The PDK used here is ASAP7 with modified .lib files: the timing, capacitance and power values were changed, while the .lef, .gds and wire RC files are unchanged. All results below are for the modified .lib, and differ from what the original PDK gives.

[config.mk]
export PLATFORM = asap7
export DESIGN_NAME = lut_mult_accum_flat
export DESIGN_NICKNAME = d
export VERILOG_FILES = /design/src/rtl/lut_mult_accum_if.sv /design/src/rtl/lut_mult_accum.sv /design/src/flat_wrapper.sv
export SDC_FILE = /design/constraint.sdc
export NUM_CORES = 1
export LEC_CHECK = 0
export ABC_AREA = 1
export BUFFER_PORTS_ARGS = -buffer_cell BUFx4_ASAP7_75t_R
export CELL_PAD_IN_SITES_DETAIL_PLACEMENT = 0
export CELL_PAD_IN_SITES_GLOBAL_PLACEMENT = 1
export CORE_MARGIN = 1
export CORE_UTILIZATION = 51
export CORNER = TC
export CTS_BUF_LIST = BUFx16f_ASAP7_75t_R
export DETAILED_ROUTE_END_ITERATION = 8
export PLACE_DENSITY_LB_ADDON = 0.1
export SYNTH_ARGS = -nofsm -noshare
export SYNTH_HDL_FRONTEND = slang
export SYNTH_SLANG_ARGS = --single-unit
export TC_NLDM_LIB_FILES = /design/modified/asap7sc7p5t_AO_RVT_TT_nldm_211120.lib /design/modified/asap7sc7p5t_INVBUF_RVT_TT_nldm_220122.lib /design/modified/asap7sc7p5t_OA_RVT_TT_nldm_211120.lib /design/modified/asap7sc7p5t_SIMPLE_RVT_TT_nldm_211120.lib /design/modified/asap7sc7p5t_SEQ_RVT_TT_nldm_220123.lib
[constraint.sdc]
# times in ps, capacitances in fF
create_clock -name clk -period 444 [get_ports clk]
set_input_delay 88.8 -clock clk [delete_from_list [all_inputs] [get_ports clk]]
set_output_delay 88.8 -clock clk [all_outputs]
set_load 2 [all_outputs]
[src/rtl/lut_mult_accum_if.sv]
// Product stream in, frame-result stream out, for the LUT multiplier accumulator.
interface lut_mult_accum_if #(
  parameter int ACC_W = 24,
  parameter int CNT_W = 8
);
  logic             prod_valid;
  logic             prod_ready;
  logic [15:0]      prod_data;
  logic             prod_last;
  logic             sum_valid;
  logic             sum_ready;
  logic [ACC_W-1:0] sum_data;
  logic [CNT_W-1:0] sum_count;
  logic             sum_ovf;

  modport master (
    output prod_valid, prod_data, prod_last, sum_ready,
    input  prod_ready, sum_valid, sum_data, sum_count, sum_ovf
  );

  modport slave (
    input  prod_valid, prod_data, prod_last, sum_ready,
    output prod_ready, sum_valid, sum_data, sum_count, sum_ovf
  );
endinterface

[src/rtl/lut_mult_accum.sv]
// Saturating frame accumulator for 16-bit products; one result register on the output.
// state    | meaning
// ACC_IDLE | acc, cnt, ovf cleared; no term of the current frame absorbed yet
// ACC_RUN  | at least one non-last term of the current frame absorbed
module lut_mult_accum #(
  parameter int ACC_W = 24,
  parameter int CNT_W = 8
) (
  input  logic               clk,
  input  logic               rst_n,
  lut_mult_accum_if.slave    bus
);

  typedef enum logic {ACC_IDLE, ACC_RUN} acc_state_t;

  acc_state_t       state_q, state_d;
  logic [ACC_W-1:0] acc_q, acc_d;
  logic [CNT_W-1:0] cnt_q, cnt_d;
  logic             ovf_q, ovf_d;
  logic             sum_valid_q, sum_valid_d;
  logic [ACC_W-1:0] sum_data_q, sum_data_d;
  logic [CNT_W-1:0] sum_count_q, sum_count_d;
  logic             sum_ovf_q, sum_ovf_d;

  logic             prod_ready;
  logic             beat_acc;
  logic [ACC_W:0]   sum_wide;
  logic [ACC_W-1:0] acc_upd;
  logic [CNT_W-1:0] cnt_upd;
  logic             ovf_upd;

  // Only a last beat can be blocked, since only it writes the result register.
  assign prod_ready = !(sum_valid_q && !bus.sum_ready && bus.prod_last);
  assign beat_acc   = bus.prod_valid && prod_ready;

  always_comb begin
    sum_wide = {1'b0, acc_q} + (ACC_W+1)'(bus.prod_data);
    acc_upd  = sum_wide[ACC_W] ? '1 : sum_wide[ACC_W-1:0];
    ovf_upd  = ovf_q | sum_wide[ACC_W];
    cnt_upd  = (cnt_q == '1) ? cnt_q : cnt_q + CNT_W'(1);
  end

  always_comb begin
    state_d     = state_q;
    acc_d       = acc_q;
    cnt_d       = cnt_q;
    ovf_d       = ovf_q;
    sum_valid_d = sum_valid_q && !bus.sum_ready;
    sum_data_d  = sum_data_q;
    sum_count_d = sum_count_q;
    sum_ovf_d   = sum_ovf_q;

    if (beat_acc) begin
      if (bus.prod_last) begin
        sum_valid_d = 1'b1;
        sum_data_d  = acc_upd;
        sum_count_d = cnt_upd;
        sum_ovf_d   = ovf_upd;
        acc_d       = '0;
        cnt_d       = '0;
        ovf_d       = 1'b0;
      end else begin
        acc_d = acc_upd;
        cnt_d = cnt_upd;
        ovf_d = ovf_upd;
      end
    end

    case (state_q)
      ACC_IDLE: if (beat_acc && !bus.prod_last) state_d = ACC_RUN;
      ACC_RUN:  if (beat_acc && bus.prod_last)  state_d = ACC_IDLE;
      default:  state_d = ACC_IDLE;
    endcase
  end

  always_ff @(posedge clk or negedge rst_n) begin
    if (!rst_n) begin
      state_q     <= ACC_IDLE;
      acc_q       <= '0;
      cnt_q       <= '0;
      ovf_q       <= 1'b0;
      sum_valid_q <= 1'b0;
      sum_data_q  <= '0;
      sum_count_q <= '0;
      sum_ovf_q   <= 1'b0;
    end else begin
      state_q     <= state_d;
      acc_q       <= acc_d;
      cnt_q       <= cnt_d;
      ovf_q       <= ovf_d;
      sum_valid_q <= sum_valid_d;
      sum_data_q  <= sum_data_d;
      sum_count_q <= sum_count_d;
      sum_ovf_q   <= sum_ovf_d;
    end
  end

  assign bus.prod_ready = prod_ready;
  assign bus.sum_valid  = sum_valid_q;
  assign bus.sum_data   = sum_data_q;
  assign bus.sum_count  = sum_count_q;
  assign bus.sum_ovf    = sum_ovf_q;

endmodule

[src/flat_wrapper.sv]
// flat-port wrapper written by rule: the top's interface ports become plain ports
module lut_mult_accum_flat 
#(
  parameter int ACC_W = 24,
  parameter int CNT_W = 8
)
  (clk, rst_n, bus_prod_valid, bus_prod_data, bus_prod_last, bus_sum_ready, bus_prod_ready, bus_sum_valid, bus_sum_data, bus_sum_count, bus_sum_ovf);
  lut_mult_accum_if #(.ACC_W(ACC_W), .CNT_W(CNT_W)) bus_i ();
  input  logic clk;
  input  logic rst_n;
  input wire logic [$bits(bus_i.prod_valid)-1:0] bus_prod_valid;
  input wire logic [$bits(bus_i.prod_data)-1:0] bus_prod_data;
  input wire logic [$bits(bus_i.prod_last)-1:0] bus_prod_last;
  input wire logic [$bits(bus_i.sum_ready)-1:0] bus_sum_ready;
  output wire logic [$bits(bus_i.prod_ready)-1:0] bus_prod_ready;
  output wire logic [$bits(bus_i.sum_valid)-1:0] bus_sum_valid;
  output wire logic [$bits(bus_i.sum_data)-1:0] bus_sum_data;
  output wire logic [$bits(bus_i.sum_count)-1:0] bus_sum_count;
  output wire logic [$bits(bus_i.sum_ovf)-1:0] bus_sum_ovf;
  assign bus_i.prod_valid = bus_prod_valid;
  assign bus_i.prod_data = bus_prod_data;
  assign bus_i.prod_last = bus_prod_last;
  assign bus_i.sum_ready = bus_sum_ready;
  assign bus_prod_ready = bus_i.prod_ready;
  assign bus_sum_valid = bus_i.sum_valid;
  assign bus_sum_data = bus_i.sum_data;
  assign bus_sum_count = bus_i.sum_count;
  assign bus_sum_ovf = bus_i.sum_ovf;
  lut_mult_accum #(.ACC_W(ACC_W), .CNT_W(CNT_W)) u_core (.clk(clk), .rst_n(rst_n), .bus(bus_i));
endmodule
[asap7_excerpts/config.mk]
# From asap7/config.mk (excerpt)
# The design's config.mk overrides what is set with ?=.
export DONT_USE_CELLS          = *x1p*_ASAP7* *xp*_ASAP7*
export DONT_USE_CELLS          += SDF* ICG*
export PLACE_DENSITY ?= 0.60
export MIN_ROUTING_LAYER       ?= M2
export MIN_CLK_ROUTING_LAYER   ?= M4
export MAX_ROUTING_LAYER       ?= M7
[asap7_excerpts/tech.lef]
# From asap7/lef/asap7_tech_1x_201209.lef (excerpt)
LAYER M1
  TYPE ROUTING ;
  DIRECTION VERTICAL ;
  PITCH 0.036 ;
  WIDTH 0.018 ;
END M1
LAYER M2
  TYPE ROUTING ;
  DIRECTION HORIZONTAL ;
  WIDTH 0.018 ;
  PITCH 0.045 0.036 ;
END M2
LAYER M3
  TYPE ROUTING ;
  DIRECTION VERTICAL ;
  PITCH 0.036 ;
  WIDTH 0.018 ;
END M3
LAYER M4
  TYPE ROUTING ;
  DIRECTION HORIZONTAL ;
  PITCH 0.048 ;
  WIDTH 0.024 ;
END M4
LAYER M5
  TYPE ROUTING ;
  DIRECTION VERTICAL ;
  PITCH 0.048 ;
  WIDTH 0.024 ;
END M5
LAYER M6
  TYPE ROUTING ;
  DIRECTION HORIZONTAL ;
  PITCH 0.064 ;
  WIDTH 0.032 ;
END M6
LAYER M7
  TYPE ROUTING ;
  DIRECTION VERTICAL ;
  PITCH 0.064 ;
  WIDTH 0.032 ;
  TYPE ROUTING ;
  DIRECTION VERTICAL ;
END M7
# From asap7/lef/asap7sc7p5t_28_R_1x_220121a.lef (excerpt)
SITE asap7sc7p5t
  CLASS CORE ;
  SIZE 0.054 BY 0.270 ;
END asap7sc7p5t
[asap7_excerpts/setRC.tcl]
# From asap7/setRC.tcl (excerpt)
# kohm/um and fF/um, for estimates until the routed wires are extracted.
set_layer_rc -layer M2 -resistance 4.62311E-02 -capacitance 1.84542E-01
set_layer_rc -layer M3 -resistance 3.63251E-02 -capacitance 1.53955E-01
set_layer_rc -layer M4 -resistance 2.03083E-02 -capacitance 1.89434E-01
set_layer_rc -layer M5 -resistance 1.93005E-02 -capacitance 1.71593E-01
set_layer_rc -layer M6 -resistance 1.18619E-02 -capacitance 1.76146E-01
set_layer_rc -layer M7 -resistance 1.25311E-02 -capacitance 1.47030E-01
set_wire_rc -signal -resistance 3.23151E-02 -capacitance 1.73323E-01
set_wire_rc -clock -resistance 5.13971E-02 -capacitance 1.44549E-01
[asap7_excerpts/modified/cells.lib]
/* Modified .lib (not the original ASAP7 values) */
/* Excerpt of the modified library that the flow read. It holds, for a selection of cell families,
   the type with the most total area after synthesis of run 1. Some cells of the worst setup path
   after layout of run 1 are included. Delay tables are given for some arcs of that path, cut to the
   rows and columns near its slews and loads. Where several tables fit an arc's edges, the slowest
   sets its delay; tables that set no delay on this path are left out. The other tables are samples,
   cut to their first index points. All files have the units and conditions of the first. Other
   cells, attributes and tables are omitted. */
/* /design/modified/asap7sc7p5t_AO_RVT_TT_nldm_211120.lib (modified) */
library (asap7sc7p5t_AO_RVT_TT_nldm_211120) {
  delay_model : table_lookup;
  capacitive_load_unit (1,ff);
  leakage_power_unit : "1pW";
  time_unit : "1ps";
  voltage_unit : "1V";
  input_threshold_pct_fall : 50;
  input_threshold_pct_rise : 50;
  nom_voltage : 0.7;
  output_threshold_pct_fall : 50;
  output_threshold_pct_rise : 50;
  slew_lower_threshold_pct_fall : 10;
  slew_lower_threshold_pct_rise : 10;
  slew_upper_threshold_pct_fall : 90;
  slew_upper_threshold_pct_rise : 90;
  lu_table_template (delay_template_7x7_x1) {
    variable_1 : input_net_transition;
    variable_2 : total_output_net_capacitance;
  }
  power_lut_template (power_template_7x7_x1) {
    variable_1 : input_transition_time;
    variable_2 : total_output_net_capacitance;
  }
  cell (AO21x1_ASAP7_75t_R) {
    area : 0.08748;
    leakage_power () {
      value : 127.4;
    }
    pin (Y) {
      direction : output;
      function : "(A1 * A2) + (B)";
      timing () {
        related_pin : "B";
        timing_sense : positive_unate;
        timing_type : combinational;
        when : "(!A1 * A2)";
        cell_rise (delay_template_7x7_x1) {
          index_1 ("10, 20, 40");
          index_2 ("0.72, 1.44");
          values ( \
            "8.68818, 10.419", \
            "10.3505, 12.0865", \
            "12.6726, 14.4362" \
          );
        }
      }
      internal_power () {
        related_pin : "B";
        when : "(!A1 * !A2)";
        rise_power (power_template_7x7_x1) {
          index_1 ("5, 10");
          index_2 ("0.72, 1.44");
          values ( \
            "0.082879, 0.0862033", \
            "0.0794678, 0.0826043" \
          );
        }
      }
    }
    pin (A1) {
      direction : input;
      capacitance : 0.644989;
    }
    pin (A2) {
      direction : input;
      capacitance : 0.661223;
    }
    pin (B) {
      direction : input;
      capacitance : 0.662055;
    }
  }
}
/* /design/modified/asap7sc7p5t_INVBUF_RVT_TT_nldm_220122.lib (modified) */
library (asap7sc7p5t_INVBUF_RVT_TT_nldm_211120) {
  lu_table_template (delay_template_7x7_x1) {
    variable_1 : input_net_transition;
    variable_2 : total_output_net_capacitance;
  }
  cell (BUFx2_ASAP7_75t_R) {
    area : 0.0729;
    leakage_power () {
      value : 249.66;
    }
    pin (Y) {
      direction : output;
      function : "A";
    }
    pin (A) {
      direction : input;
      capacitance : 0.539622;
    }
  }
  cell (BUFx4_ASAP7_75t_R) {
    area : 0.10206;
    pin (Y) {
      direction : output;
      function : "A";
      timing () {
        related_pin : "A";
        timing_sense : positive_unate;
        timing_type : combinational;
        cell_rise (delay_template_7x7_x1) {
          index_1 ("5, 10, 20");
          index_2 ("2.88, 5.76");
          values ( \
            "20.4325, 23.7218", \
            "21.8516, 25.2854", \
            "24.9203, 28.1954" \
          );
        }
      }
    }
    pin (A) {
      direction : input;
      capacitance : 0.544139;
    }
  }
  cell (INVx1_ASAP7_75t_R) {
    area : 0.04374;
    leakage_power () {
      value : 70.5991;
    }
    pin (Y) {
      direction : output;
      function : "!A";
      timing () {
        related_pin : "A";
        timing_sense : negative_unate;
        timing_type : combinational;
        cell_fall (delay_template_7x7_x1) {
          index_1 ("5, 10, 20, 40");
          index_2 ("1.44, 2.88, 5.76");
          values ( \
            "8.31226, 12.9473, 22.1995", \
            "10.058, 14.6884, 23.9077", \
            "13.2406, 18.2177, 27.42", \
            "17.6444, 24.3374, 34.6985" \
          );
        }
      }
    }
    pin (A) {
      direction : input;
      capacitance : 0.731515;
    }
  }
}
/* /design/modified/asap7sc7p5t_OA_RVT_TT_nldm_211120.lib (modified) */
library (asap7sc7p5t_OA_RVT_TT_nldm_211120) {
  lu_table_template (delay_template_7x7_x1) {
    variable_1 : input_net_transition;
    variable_2 : total_output_net_capacitance;
  }
  cell (OAI21x1_ASAP7_75t_R) {
    area : 0.11664;
    leakage_power () {
      value : 135.882;
    }
    pin (Y) {
      direction : output;
      function : "(!A1 * !A2) + (!B)";
      timing () {
        related_pin : "A1";
        timing_sense : negative_unate;
        timing_type : combinational;
        cell_rise (delay_template_7x7_x1) {
          index_1 ("5, 10");
          index_2 ("0.72, 1.44");
          values ( \
            "9.60839, 12.2587", \
            "11.0192, 13.6961" \
          );
        }
      }
    }
    pin (A1) {
      direction : input;
      capacitance : 1.45724;
    }
    pin (A2) {
      direction : input;
      capacitance : 1.24777;
    }
    pin (B) {
      direction : input;
      capacitance : 1.6384;
    }
  }
}
/* /design/modified/asap7sc7p5t_SIMPLE_RVT_TT_nldm_211120.lib (modified) */
library (asap7sc7p5t_SIMPLE_RVT_TT_nldm_211120) {
  lu_table_template (delay_template_7x7_x1) {
    variable_1 : input_net_transition;
    variable_2 : total_output_net_capacitance;
  }
  power_lut_template (power_template_7x7_x1) {
    variable_1 : input_transition_time;
    variable_2 : total_output_net_capacitance;
  }
  cell (AND2x2_ASAP7_75t_R) {
    area : 0.08748;
    leakage_power () {
      value : 277.104;
    }
    pin (Y) {
      direction : output;
      function : "(A * B)";
      timing () {
        related_pin : "A";
        timing_sense : positive_unate;
        timing_type : combinational;
        cell_rise (delay_template_7x7_x1) {
          index_1 ("5, 10");
          index_2 ("1.44, 2.88, 5.76");
          values ( \
            "13.9313, 16.5003, 20.9635", \
            "14.7997, 17.3609, 21.8414" \
          );
        }
      }
    }
    pin (A) {
      direction : input;
      capacitance : 0.507492;
    }
    pin (B) {
      direction : input;
      capacitance : 0.552638;
    }
  }
  cell (FAx1_ASAP7_75t_R) {
    area : 0.20412;
    leakage_power () {
      value : 284.333;
    }
    pin (CON) {
      direction : output;
      function : "(!A * !B) + (!A * !CI) + (!B * !CI)";
      timing () {
        related_pin : "A";
        timing_sense : negative_unate;
        timing_type : combinational;
        when : "(B * !CI)";
        cell_rise (delay_template_7x7_x1) {
          index_1 ("10, 20, 40");
          index_2 ("0.72, 1.44, 2.88");
          values ( \
            "15.9963, 20.3692, 28.9745", \
            "18.1971, 22.5646, 31.2042", \
            "22.1276, 26.6695, 35.355" \
          );
        }
      }
    }
    pin (SN) {
      direction : output;
      function : "(A * B * !CI) + (A * !B * CI) + (!A * B * CI) + (!A * !B * !CI)";
    }
    pin (A) {
      direction : input;
      capacitance : 2.39332;
    }
    pin (B) {
      direction : input;
      capacitance : 2.61569;
    }
    pin (CI) {
      direction : input;
      capacitance : 1.95774;
    }
  }
  cell (NAND2x1_ASAP7_75t_R) {
    area : 0.08748;
    leakage_power () {
      value : 93.0602;
    }
    pin (Y) {
      direction : output;
      function : "(!A) + (!B)";
    }
    pin (A) {
      direction : input;
      capacitance : 0.891165;
    }
    pin (B) {
      direction : input;
      capacitance : 0.891298;
    }
  }
  cell (NAND3x2_ASAP7_75t_R) {
    area : 0.2916;
    pin (Y) {
      direction : output;
      function : "(!A) + (!B) + (!C)";
      timing () {
        related_pin : "C";
        timing_sense : negative_unate;
        timing_type : combinational;
        cell_fall (delay_template_7x7_x1) {
          index_1 ("10, 20, 40");
          index_2 ("1.44, 2.88");
          values ( \
            "8.97204, 10.7683", \
            "10.4456, 12.3916", \
            "12.4507, 14.6418" \
          );
        }
      }
    }
    pin (A) {
      direction : input;
      capacitance : 2.37946;
    }
    pin (B) {
      direction : input;
      capacitance : 2.32593;
    }
    pin (C) {
      direction : input;
      capacitance : 2.1462;
    }
  }
  cell (NOR2x1_ASAP7_75t_R) {
    area : 0.08748;
    leakage_power () {
      value : 138.686;
    }
    pin (Y) {
      direction : output;
      function : "(!A * !B)";
      timing () {
        related_pin : "B";
        timing_sense : negative_unate;
        timing_type : combinational;
        cell_fall (delay_template_7x7_x1) {
          index_1 ("80, 160");
          index_2 ("1.44, 2.88");
          values ( \
            "19.73, 26.6793", \
            "26.4871, 35.9417" \
          );
        }
      }
      internal_power () {
        related_pin : "B";
        rise_power (power_template_7x7_x1) {
          index_1 ("5, 10");
          index_2 ("0.72, 1.44, 2.88");
          values ( \
            "0.14141, 0.144182, 0.146173", \
            "0.136927, 0.141191, 0.142374" \
          );
        }
      }
    }
    pin (A) {
      direction : input;
      capacitance : 1.05143;
    }
    pin (B) {
      direction : input;
      capacitance : 1.06804;
    }
  }
  cell (OR2x2_ASAP7_75t_R) {
    area : 0.08748;
    leakage_power () {
      value : 141.175;
    }
    pin (Y) {
      direction : output;
      function : "(A) + (B)";
      timing () {
        related_pin : "A";
        timing_sense : positive_unate;
        timing_type : combinational;
        cell_rise (delay_template_7x7_x1) {
          index_1 ("5, 10");
          index_2 ("1.44, 2.88");
          values ( \
            "15.3259, 18.1204", \
            "16.7872, 19.595" \
          );
        }
      }
    }
    pin (A) {
      direction : input;
      capacitance : 0.628329;
    }
    pin (B) {
      direction : input;
      capacitance : 0.645747;
    }
  }
  cell (TIEHIx1_ASAP7_75t_R) {
    area : 0.04374;
    leakage_power () {
      value : 1.37663;
    }
    pin (H) {
      direction : output;
      function : "1";
    }
  }
  cell (XOR2x2_ASAP7_75t_R) {
    area : 0.16038;
    leakage_power () {
      value : 421.159;
    }
    pin (Y) {
      direction : output;
      function : "(A * !B) + (!A * B)";
      timing () {
        related_pin : "A";
        timing_sense : positive_unate;
        timing_type : combinational;
        when : "!B";
        cell_rise (delay_template_7x7_x1) {
          index_1 ("5, 10, 20");
          index_2 ("1.44, 2.88, 5.76");
          values ( \
            "18.5898, 21.7426, 27.1459", \
            "19.5633, 22.7139, 28.1172", \
            "21.3684, 24.5043, 29.8887" \
          );
        }
      }
    }
    pin (A) {
      direction : input;
      capacitance : 1.08659;
    }
    pin (B) {
      direction : input;
      capacitance : 1.147;
    }
  }
}
/* /design/modified/asap7sc7p5t_SEQ_RVT_TT_nldm_220123.lib (modified) */
library (asap7sc7p5t_SEQ_RVT_TT_nldm_220123) {
  lu_table_template (delay_template_7x7) {
    variable_1 : input_net_transition;
    variable_2 : total_output_net_capacitance;
  }
  power_lut_template (passive_power_template_7x1) {
    variable_1 : input_transition_time;
  }
  cell (DFFASRHQNx1_ASAP7_75t_R) {
    area : 0.37908;
    leakage_power () {
      value : 490.543;
    }
    pin (QN) {
      direction : output;
      function : "IQN";
      timing () {
        related_pin : "CLK";
        timing_sense : non_unate;
        timing_type : rising_edge;
        cell_rise (delay_template_7x7) {
          index_1 ("5, 10, 20");
          index_2 ("0.72, 1.44, 2.88");
          values ( \
            "27.1816, 29.9305, 34.4508", \
            "28.0957, 30.8437, 35.3671", \
            "29.874, 32.6312, 37.1498" \
          );
        }
      }
    }
    pin (CLK) {
      direction : input;
      capacitance : 0.59714;
      internal_power () {
        when : "(!D * !RESETN * !SETN * !QN)";
        rise_power (passive_power_template_7x1) {
          index_1 ("5, 10, 20");
          values ( \
            "0.229632, 0.227133, 0.222936" \
          );
        }
      }
    }
    pin (D) {
      direction : input;
      capacitance : 0.724566;
    }
    pin (RESETN) {
      direction : input;
      capacitance : 0.954329;
    }
    pin (SETN) {
      direction : input;
      capacitance : 1.39249;
    }
    ff (IQN,IQNN) {
      clear : "!SETN";
      clocked_on : "CLK";
      next_state : "!D";
      preset : "!RESETN";
    }
  }
}
The following results are with the modified .lib, not the original.
Use of the excerpt's cells after synthesis of run 1
- instances and area (cell ; count ; area of all instances (um2)):
    DFFASRHQNx1 ; 67 ; 25.398
    AO21x1 ; 96 ; 8.398
    NOR2x1 ; 84 ; 7.348
    NAND2x1 ; 44 ; 3.849
    INVx1 ; 86 ; 3.762
    XOR2x2 ; 18 ; 2.887
    AND2x2 ; 24 ; 2.100
    OAI21x1 ; 7 ; 0.816
    BUFx2 ; 10 ; 0.729
    NAND3x2 ; 1 ; 0.292
    FAx1 ; 1 ; 0.204
    OR2x2 ; 2 ; 0.175
    TIEHIx1 ; 1 ; 0.044
    other types (25) ; 101 ; 12.597
    total ; 542 ; 68.599

Cell delays on the worst setup path of the routed design of run 1
Loads are pin plus wire capacitance. Wire resistance can move a delay away from a plain table lookup.
- path type: input -> register
- input arrival: 88.8 ps
- arcs (cell ; timing arc ; edge in and out ; wire delay to the input (ps) ; input transition (ps) ; fanout ; load capacitance (fF) ; cell delay (ps) ; output arrival (ps)):
    BUFx4 ; A to Y ; rise to rise ; 0.1 ; 0.3 ; 2 ; 1.37 ; 17.4 ; 106.3
    INVx1 ; A to Y ; rise to fall ; 0.1 ; 9.0 ; 2 ; 3.79 ; 17.1 ; 123.5
    FAx1 ; A to CON ; fall to rise ; 0.2 ; 28.6 ; 1 ; 0.91 ; 21.0 ; 144.7
    INVx1 ; A to Y ; rise to fall ; 0.1 ; 29.4 ; 2 ; 1.65 ; 16.1 ; 160.9
    AO21x2 ; B to Y ; fall to fall ; 0.1 ; 18.1 ; 2 ; 2.49 ; 17.4 ; 178.5
    AOI21x1 ; A2 to Y ; fall to rise ; 0.1 ; 8.5 ; 4 ; 5.87 ; 17.0 ; 195.6
    NAND3x2 ; C to Y ; rise to fall ; 1.2 ; 33.5 ; 3 ; 2.32 ; 13.0 ; 209.9
    AO21x2 ; A1 to Y ; fall to fall ; 0.1 ; 12.7 ; 2 ; 1.88 ; 15.4 ; 225.4
    AOI21x1 ; A2 to Y ; fall to rise ; 0.1 ; 7.3 ; 16 ; 19.72 ; 45.6 ; 271.1
    NOR2x1 ; B to Y ; rise to fall ; 3.1 ; 104.1 ; 2 ; 2.47 ; 27.1 ; 301.3
    NOR2x1 ; B to Y ; fall to rise ; 0.3 ; 30.5 ; 1 ; 0.97 ; 11.8 ; 313.4
    AO21x1 ; B to Y ; rise to rise ; 0.1 ; 22.7 ; 1 ; 0.86 ; 11.0 ; 324.5
- data arrival time: 324.5 ps
- data required time: 472.5 ps
- setup slack: 148.0 ps

The following results are with the modified .lib, not the original.
==> flow_summary.json, run 1 <==
{
  "grt-ovfl-total": 0,
  "crit_required_ps": 473,
  "synth_cells": 542,
  "tns_ps": 0,
  "hold-path-endpoint": "u_core.bus.sum_count[4]",
  "period_share_pct": 66.7,
  "total_power_mw": 0.851,
  "viasPerCell": 6.37,
  "slowest_stage": "AOI21x1",
  "powerDensity_nw_per_um2": 10400,
  "core-area_um2": 131,
  "postRouteAntennaNets": 0,
  "yosysWarnings": 1,
  "wl_per_cell_um": 1.78,
  "clkSinkCount": 67,
  "max_stage_delay_ps": 46,
  "hold_class": "flop to flop",
  "final_common_cell": "AO21x1",
  "outcome": "finished clean",
  "ios": 56,
  "wirelength_um": 1330,
  "end_kind": "flop",
  "cts_resized": 0,
  "synth_area_leaders": "DFFASRHQNx1 (37%), AO21x1 (12%), NOR2x1 (11%), AOI21x1 (6.3%), NAND2x1 (5.6%)",
  "drc": 0,
  "hold_start": "u_core.bus.sum_count[4]",
  "max_cap_viol_count": 0,
  "placed_cells_incl_taps": 730,
  "grt_pass1_vias": 4659,
  "hold_depth": 1,
  "r2r-start": "u_core.acc_q[0]",
  "slew_headroom_pct": 39.3,
  "crit_buf_inv": 3,
  "clockRootBuffer": "BUFx16f",
  "area_growth_pct": 18.9,
  "antenna_cells": 0,
  "stdcell_count": 746,
  "die_x_um": 13.6,
  "grt_max_degree": 68,
  "leakage_nw": 89.2,
  "cts_buffers": 9,
  "critPathKind": "input pin to flop",
  "crit_path_start_kind": "input pin",
  "reg2reg_to": "u_core.acc_q[7]",
  "hold_ws_ps": 32.0,
  "drive_above_1_share_pct": 21.3,
  "dp_hpwl_um": 1010,
  "routed-via-count": 4754,
  "peakVddDrop_mv": 3.08,
  "critPathMaxFanout": 16,
  "synth_top_area_share_pct": 37.0,
  "drt_iter0_drc": 114,
  "synthesis.area_um2": 68.6,
  "drtPass1Iterations": 4,
  "hold_violations": 0,
  "row_count": 42,
  "worstRegToRegCells": 12,
  "io_buffers": 55,
  "grt_pass1_wl_um": 2180,
  "die_height_um": 13.6,
  "worst_slew_pin_slew_ps": 194,
  "postCtsSetupBuffers": 0,
  "initial_core_util_pct": 52.3,
  "gp_congestion": 0.545,
  "fin_crit_ps": 296,
  "slew_violations": 0,
  "yosysUniqueCellTypes": 38,
  "rrSetupSlack_ps": 169,
  "yosysSeqAreaShare_pct": 37.0,
  "clockBufferDepth": 2,
  "place_area_um2": 78.0,
  "critPathTopFamily": "compound AO/OA/AOI/OAI gates",
  "grt_setup_unrepaired": "false",
  "fmax_ghz": 3.38,
  "cts.clk_slew.worst_paths_ps": 10,
  "nNetsFinal": 679,
  "clock_latency_ps": 42,
  "crit_chain": "BUFx4 -> INVx1 -> FAx1 -> INVx1 -> AO21x2 -> AOI21x1 -> NAND3x2 -> AO21x2 -> AOI21x1 -> NOR2x1 -> NOR2x1 -> AO21x1",
  "stdcell_area_um2": 81.6,
  "htree_levels": 3,
  "grt_usage_pct": 9.34,
  "yosys.area.top_type": "DFFASRHQNx1",
  "die_area_um2": 185,
  "finalSetupViolations": 0,
  "arrival_ps": 325,
  "worst_clock_skew_ps": 4.35,
  "synth_area_per_cell_um2": 0.127,
  "cts-hold-fix-buffers": 0,
  "layout_common_cells": "AO21x1 (96), INVx1 (88), NOR2x1 (84), DFFASRHQNx1 (67), TIEHIx1 (67)",
  "ys_ff_latch": 67,
  "tritoncts": "done"
}
-- final cells by class --
cell class	count	area (um2)
tie cells	67	2.93
inverters	88	3.88
fillers	761	49.5
repair buffers	56	5.70
clock inverters	6	0.408
multi-input cells	368	37.6
well taps	84	2.45
flip-flops and latches	67	25.4
clock buffers	10	3.21
-- cells in the mapped netlist, drive strengths merged --
cell / count
OA21: 2
NAND3: 8
FA: 1
XOR2: 18
AO32: 2
OR3: 1
NOR2: 91
INV: 88
OA211: 1
OR2: 2
AO22: 6
AOI211: 1
AOI21: 37
OAI21: 7
AND2: 25
AND3: 8
DFFASRHQN: 67
BUF: 18
XNOR2: 7
AO21: 99
AND4: 1
AO31: 1
AOI22: 1
OR4: 1
TIEHI: 1
NAND2: 47
OAI22: 1
-- per-layer routing --
layer	global-route usage, %	wire length, um	vias to the layer above
M7	0	0	-
M6	0	0	0
M5	2.89	40	0
M4	2.13	95	44
M3	20.0	690	211
M2	20.4	504	2624
M1	-	-	1875
-- per-stage QoR --
stage	util [%]	setup WS (ps)
5_1_grt	62.3	142
3_3_place_gp	59.5	115
2_1_floorplan	-	165
6_report	62.3	148
4_1_cts	62.3	149
3_5_place_dp	59.5	111
-- how the worst max path moves through the flow --
stage                                 from                endpoint  slack [ps]  depth (start not counted)
after floorplan           bus_prod_data[1]         u_core.acc_q[9]         165                         11
final                     bus_prod_data[1]         u_core.acc_q[7]         148                         12
after detailed placement  bus_prod_data[1]         u_core.acc_q[7]         111                         12
after global routing      bus_prod_data[1]         u_core.acc_q[7]         142                         12
after global placement    bus_prod_data[1]  u_core.bus.sum_data[3]         115                         12
after CTS                 bus_prod_data[1]         u_core.acc_q[7]         149                         12
-- worst register-to-register path, stage delays in order, from the launching register on --
cell and delay, ps:
DFFASRHQNx1 30, INVx1 18, NAND2x1 17, FAx1 19, INVx1 16, AO21x2 18, AOI21x1 17, NAND3x2 14
AO21x2 15, AOI21x1 46, NOR2x1 30, NOR2x1 12, AO21x1 11
-- registers in the layout (all words and copies together), names as in the netlist --
name	count
u_core.bus.sum_count	8
u_core.bus.sum_ovf	1
u_core.ovf_q	1
u_core.acc_q	24
u_core.cnt_q	8
u_core.bus.sum_data	24
u_core.bus.sum_valid	1
-- report_power, final --
part	leakage, nW	internal, mW	switching, mW
Clock	9.93	0.137	0.0977
Sequential	18.1	0.172	0.0393
Combinational	61.2	0.153	0.251
-- kinds of logic (layout without fill, tap and decap cells) --
kind of cell | Yosys count | in the layout | synth area share [%]
xor gates and xnor gates | 25 | 25 | 5.89
DFF | 67 | 67 | 37.0
adders and majority gates | 1 | 1 | 0.298
buffers and inverters | 106 | 160 | 8.08
AOI/OAI and AO/OA | 158 | 158 | 23.2
other | 1 | 67 | 0.0638
and+or+nand+nor | 184 | 184 | 25.5
Note: power is estimated with default switching activity, not from simulation.
==> inputs of run 2 (changes only) <==
--- a/config.mk
+++ b/config.mk
@@ -5,12 +5,12 @@
 export SDC_FILE = /design/constraint.sdc
 export NUM_CORES = 1
 export LEC_CHECK = 0
-export ABC_AREA = 1
+export ABC_AREA = 0
 export BUFFER_PORTS_ARGS = -buffer_cell BUFx4_ASAP7_75t_R
 export CELL_PAD_IN_SITES_DETAIL_PLACEMENT = 0
 export CELL_PAD_IN_SITES_GLOBAL_PLACEMENT = 1
 export CORE_MARGIN = 1
-export CORE_UTILIZATION = 51
+export CORE_UTILIZATION = 43
 export CORNER = TC
 export CTS_BUF_LIST = BUFx16f_ASAP7_75t_R
 export DETAILED_ROUTE_END_ITERATION = 8
==> constraint.sdc (replaced) <==
# times in ps, capacitances in fF
create_clock -name clk -period 270 [get_ports clk]
set_input_delay 54 -clock clk [delete_from_list [all_inputs] [get_ports clk]]
set_output_delay 54 -clock clk [all_outputs]
set_load 2 [all_outputs]
The following results are with the modified .lib, not the original.
==> run 2 against run 1 <==
Largest cell class unchanged. Synthesized cell count decreased by 8.3%. Global-route usage decreased by 0.12 points. Flip-flop and latch count unchanged. Combinational power increased by 97%. The run now ends with setup timing unresolved. Wire length increased by 16%. Critical endpoint is now u_core.acc_q[22]. Largest power group unchanged. First-iteration DRC count decreased by 6.1%. Total power increased by 82%.
==> flow_summary.json, run 2 <==
{
  "yosysMostFrequentCell": "DFFASRHQNx1",
  "core-area_um2": 155,
  "powerDensity_nw_per_um2": 17700,
  "fmax_ghz": 3.64,
  "end_kind": "flop",
  "wl_m2_um": 627,
  "ys_ff_latch": 67,
  "area_growth_pct": 29.2,
  "m4_length_um": 106,
  "placed_cells_incl_taps": 756,
  "slowest_stage": "OA211x2",
  "initial_core_util_pct": 43.7,
  "crit_chain": "OR2x6 -> FAx1 -> MAJx2 -> OA211x2 -> OA211x2 -> OA211x2 -> OA21x2 -> AO21x1 -> OA211x2",
  "arrival_ps": 311,
  "die_x_um": 14.6,
  "ios": 56,
  "slew_headroom_pct": 65.9,
  "postRouteAntennaNets": 0,
  "clkSinkCount": 67,
  "synthesis.area_um2": 67.7,
  "dp_hpwl_um": 1200,
  "setup_ws_ps": -4.92,
  "crit_path_start_kind": "flop",
  "layout_common_cells": "INVx1 (67), DFFASRHQNx1 (67), TIEHIx1 (67), BUFx3 (64), BUFx4 (54)",
  "synth_area_per_cell_um2": 0.136,
  "viasPerCell": 6.72,
  "cts-hold-fix-buffers": 0,
  "grt_setup_unrepaired": "true",
  "crit_buf_inv": 0,
  "worst_clock_skew_ps": 3.67,
  "yosys.area.top_type": "DFFASRHQNx1",
  "antenna_cells": 0,
  "drtPass1Iterations": 5,
  "drc": 0,
  "slew_violations": 0,
  "cp-startpoint": "u_core.acc_q[0]",
  "finalSetupViolations": 1,
  "wl_per_cell_um": 2.00,
  "worst_slew_pin_slew_ps": 109,
  "total_power_mw": 1.55,
  "routed-via-count": 5185,
  "die_height_um": 14.6,
  "synth_top_area_share_pct": 37.5,
  "htree_levels": 3,
  "tritoncts": "done",
  "drt_iter0_drc": 107,
  "async_reset_ff_share_pct": 100,
  "wirelength_um": 1540,
  "cts_buffers": 9,
  "hold_start": "u_core.bus.sum_data[21]",
  "hold_class": "flop to flop",
  "cp_common_cell": "OA211x2",
  "clock_latency_ps": 42,
  "synth_area_leaders": "DFFASRHQNx1 (37%), XNOR2x2 (7.6%), AOI21x1 (5.9%), AO21x1 (5.7%), AND2x2 (4.4%)",
  "fin_crit_ps": 275,
  "clockRootBuffer": "BUFx16f",
  "io_buffers": 55,
  "critPathTopFamily": "compound AO/OA/AOI/OAI gates",
  "outcome": "finished with violations",
  "r2r-start": "u_core.acc_q[0]",
  "yosysUniqueCellTypes": 38,
  "row_count": 46,
  "synth_ff_type": "DFFASRHQNx1",
  "gp_congestion": 0.562,
  "stdcell_count": 772,
  "crit_required_ps": 306,
  "max_stage_delay_ps": 35,
  "yosysWarnings": 1,
  "dp_slack_ps": -62.2,
  "synth_cells": 497,
  "drive_above_1_share_pct": 39.7,
  "grt_usage_pct": 9.22,
  "grt_pass1_vias": 4936,
  "postCtsSetupBuffers": 0,
  "yosysSeqAreaShare_pct": 37.5,
  "critPathKind": "flop to flop",
  "die_area_um2": 212,
  "wl_m3_um": 772,
  "peakVddDrop_mv": 5.90,
  "max_cap_viol_count": 0,
  "period_share_pct": 102,
  "leakage_nw": 107,
  "nNetsFinal": 697,
  "hold_violations": 0,
  "critPathMaxFanout": 3,
  "synth_commonest_cells": "DFFASRHQNx1 (67), INVx1 (66), AO21x1 (44)",
  "cts.clk_slew.worst_paths_ps": 10,
  "grt_pass1_wl_um": 2460,
  "grt-ovfl-total": 0,
  "grt_max_degree": 32,
  "violations": "setup timing",
  "clockBufferDepth": 2
}
run 2: cell types whose count changed in the layout (fill, tap and decap cells not counted), moves of 11 or more:
cell,previous run,this run
XNOR2x2,5,32
AO21x1,96,43
AND3x1,8,23
BUFx3,1,64
NOR2x1,84,17
INVx1,88,67
OR2x2,2,18
XOR2x2,18,4
OR3x1,1,13
OA21x2,2,15
OA211x2,1,15
AOI22x1,1,12
NAND2x1,44,13
run 2: path summary, 6_finish.rpt:
| check | end | slack (ps) | cells past startpoint |
|---|---|---|---|
| setup / recovery | u_core.acc_q[22] | -5 | 9 |
| hold / removal | u_core.bus.sum_data[21] | 30 | 1 |
| min in group asynchronous | u_core.bus.sum_data[17] | 36 | 1 |
| hold reg to reg | u_core.bus.sum_data[21] | 30 | 1 |
| max in group asynchronous | u_core.cnt_q[3] | 164 | 2 |
| setup reg to reg | u_core.acc_q[22] | -5 | 9 |
run 2: worst reg2reg max path, stage delays in order (launching register included):
cell and delay, ps:
DFFASRHQNx1 34, OR2x6 20, FAx1 18, MAJx2 26, OA211x2 31, OA211x2 33, OA211x2 35, OA21x2 29
AO21x1 13, OA211x2 31
run 2: metal layers:
metal,GRT usage (%),share of wire [%]
M2,20.8,41
M7,0,0
M5,2.49,2.4
M4,2.33,6.9
M3,19.1,50
M6,0,0
run 2: stage by stage:
step / TNS, ps / instance area [um2] / hold slack, ps / utilization, %
2_1_floorplan: -81.6 / 71.0 / 29.4 / -
3_3_place_gp: -1381 / 83.8 / 30.2 / 54.1
3_5_place_dp: -1424 / 83.8 / 30.4 / 54.1
4_1_cts: -3.30 / 87.5 / 30.3 / 56.5
5_1_grt: -18.6 / 87.5 / 31.1 / 56.5
6_report: -4.92 / 87.5 / 30.0 / 56.5
run 2: what timing repair did:
action / 4_1_cts / 5_1_grt
setup endpoints to repair: 7 / 3
gates resized for setup: 3 / 0
pin swaps: 6 / 0
run 2: cells by family (layout without fill, tap and decap cells):
| kind of cell | count (synthesis) | in the layout | synth area share, % |
|---|---|---|---|
| flops | 67 | 67 | 37.5 |
| fa+ha+maj | 5 | 5 | 1.08 |
| buf+inv | 91 | 208 | 7.12 |
| xor+xnor | 38 | 38 | 9.04 |
| compound gates | 162 | 162 | 27.4 |
| simple gates | 133 | 133 | 17.8 |
| other cells | 1 | 67 | 0.0646 |
run 2: final cells by class:
| cell class | instances | area [um2] |
|---|---|---|
| timing repair buffer | 125 | 12.2 |
| clock inverter | 6 | 0.394 |
| tap | 92 | 2.68 |
| fill | 868 | 67.4 |
| inverter | 67 | 3.09 |
| sequential | 67 | 25.4 |
| multi-input combinational | 338 | 37.6 |
| clock buffer | 10 | 3.21 |
| tie | 67 | 2.93 |
run 2: report_power, final:
group          switching [mW]  leakage, nW  internal (mW)
combinational           0.422         77.9          0.375
sequential             0.0664         19.1          0.306
clock                   0.159         9.89          0.224
total                   0.648          107          0.904
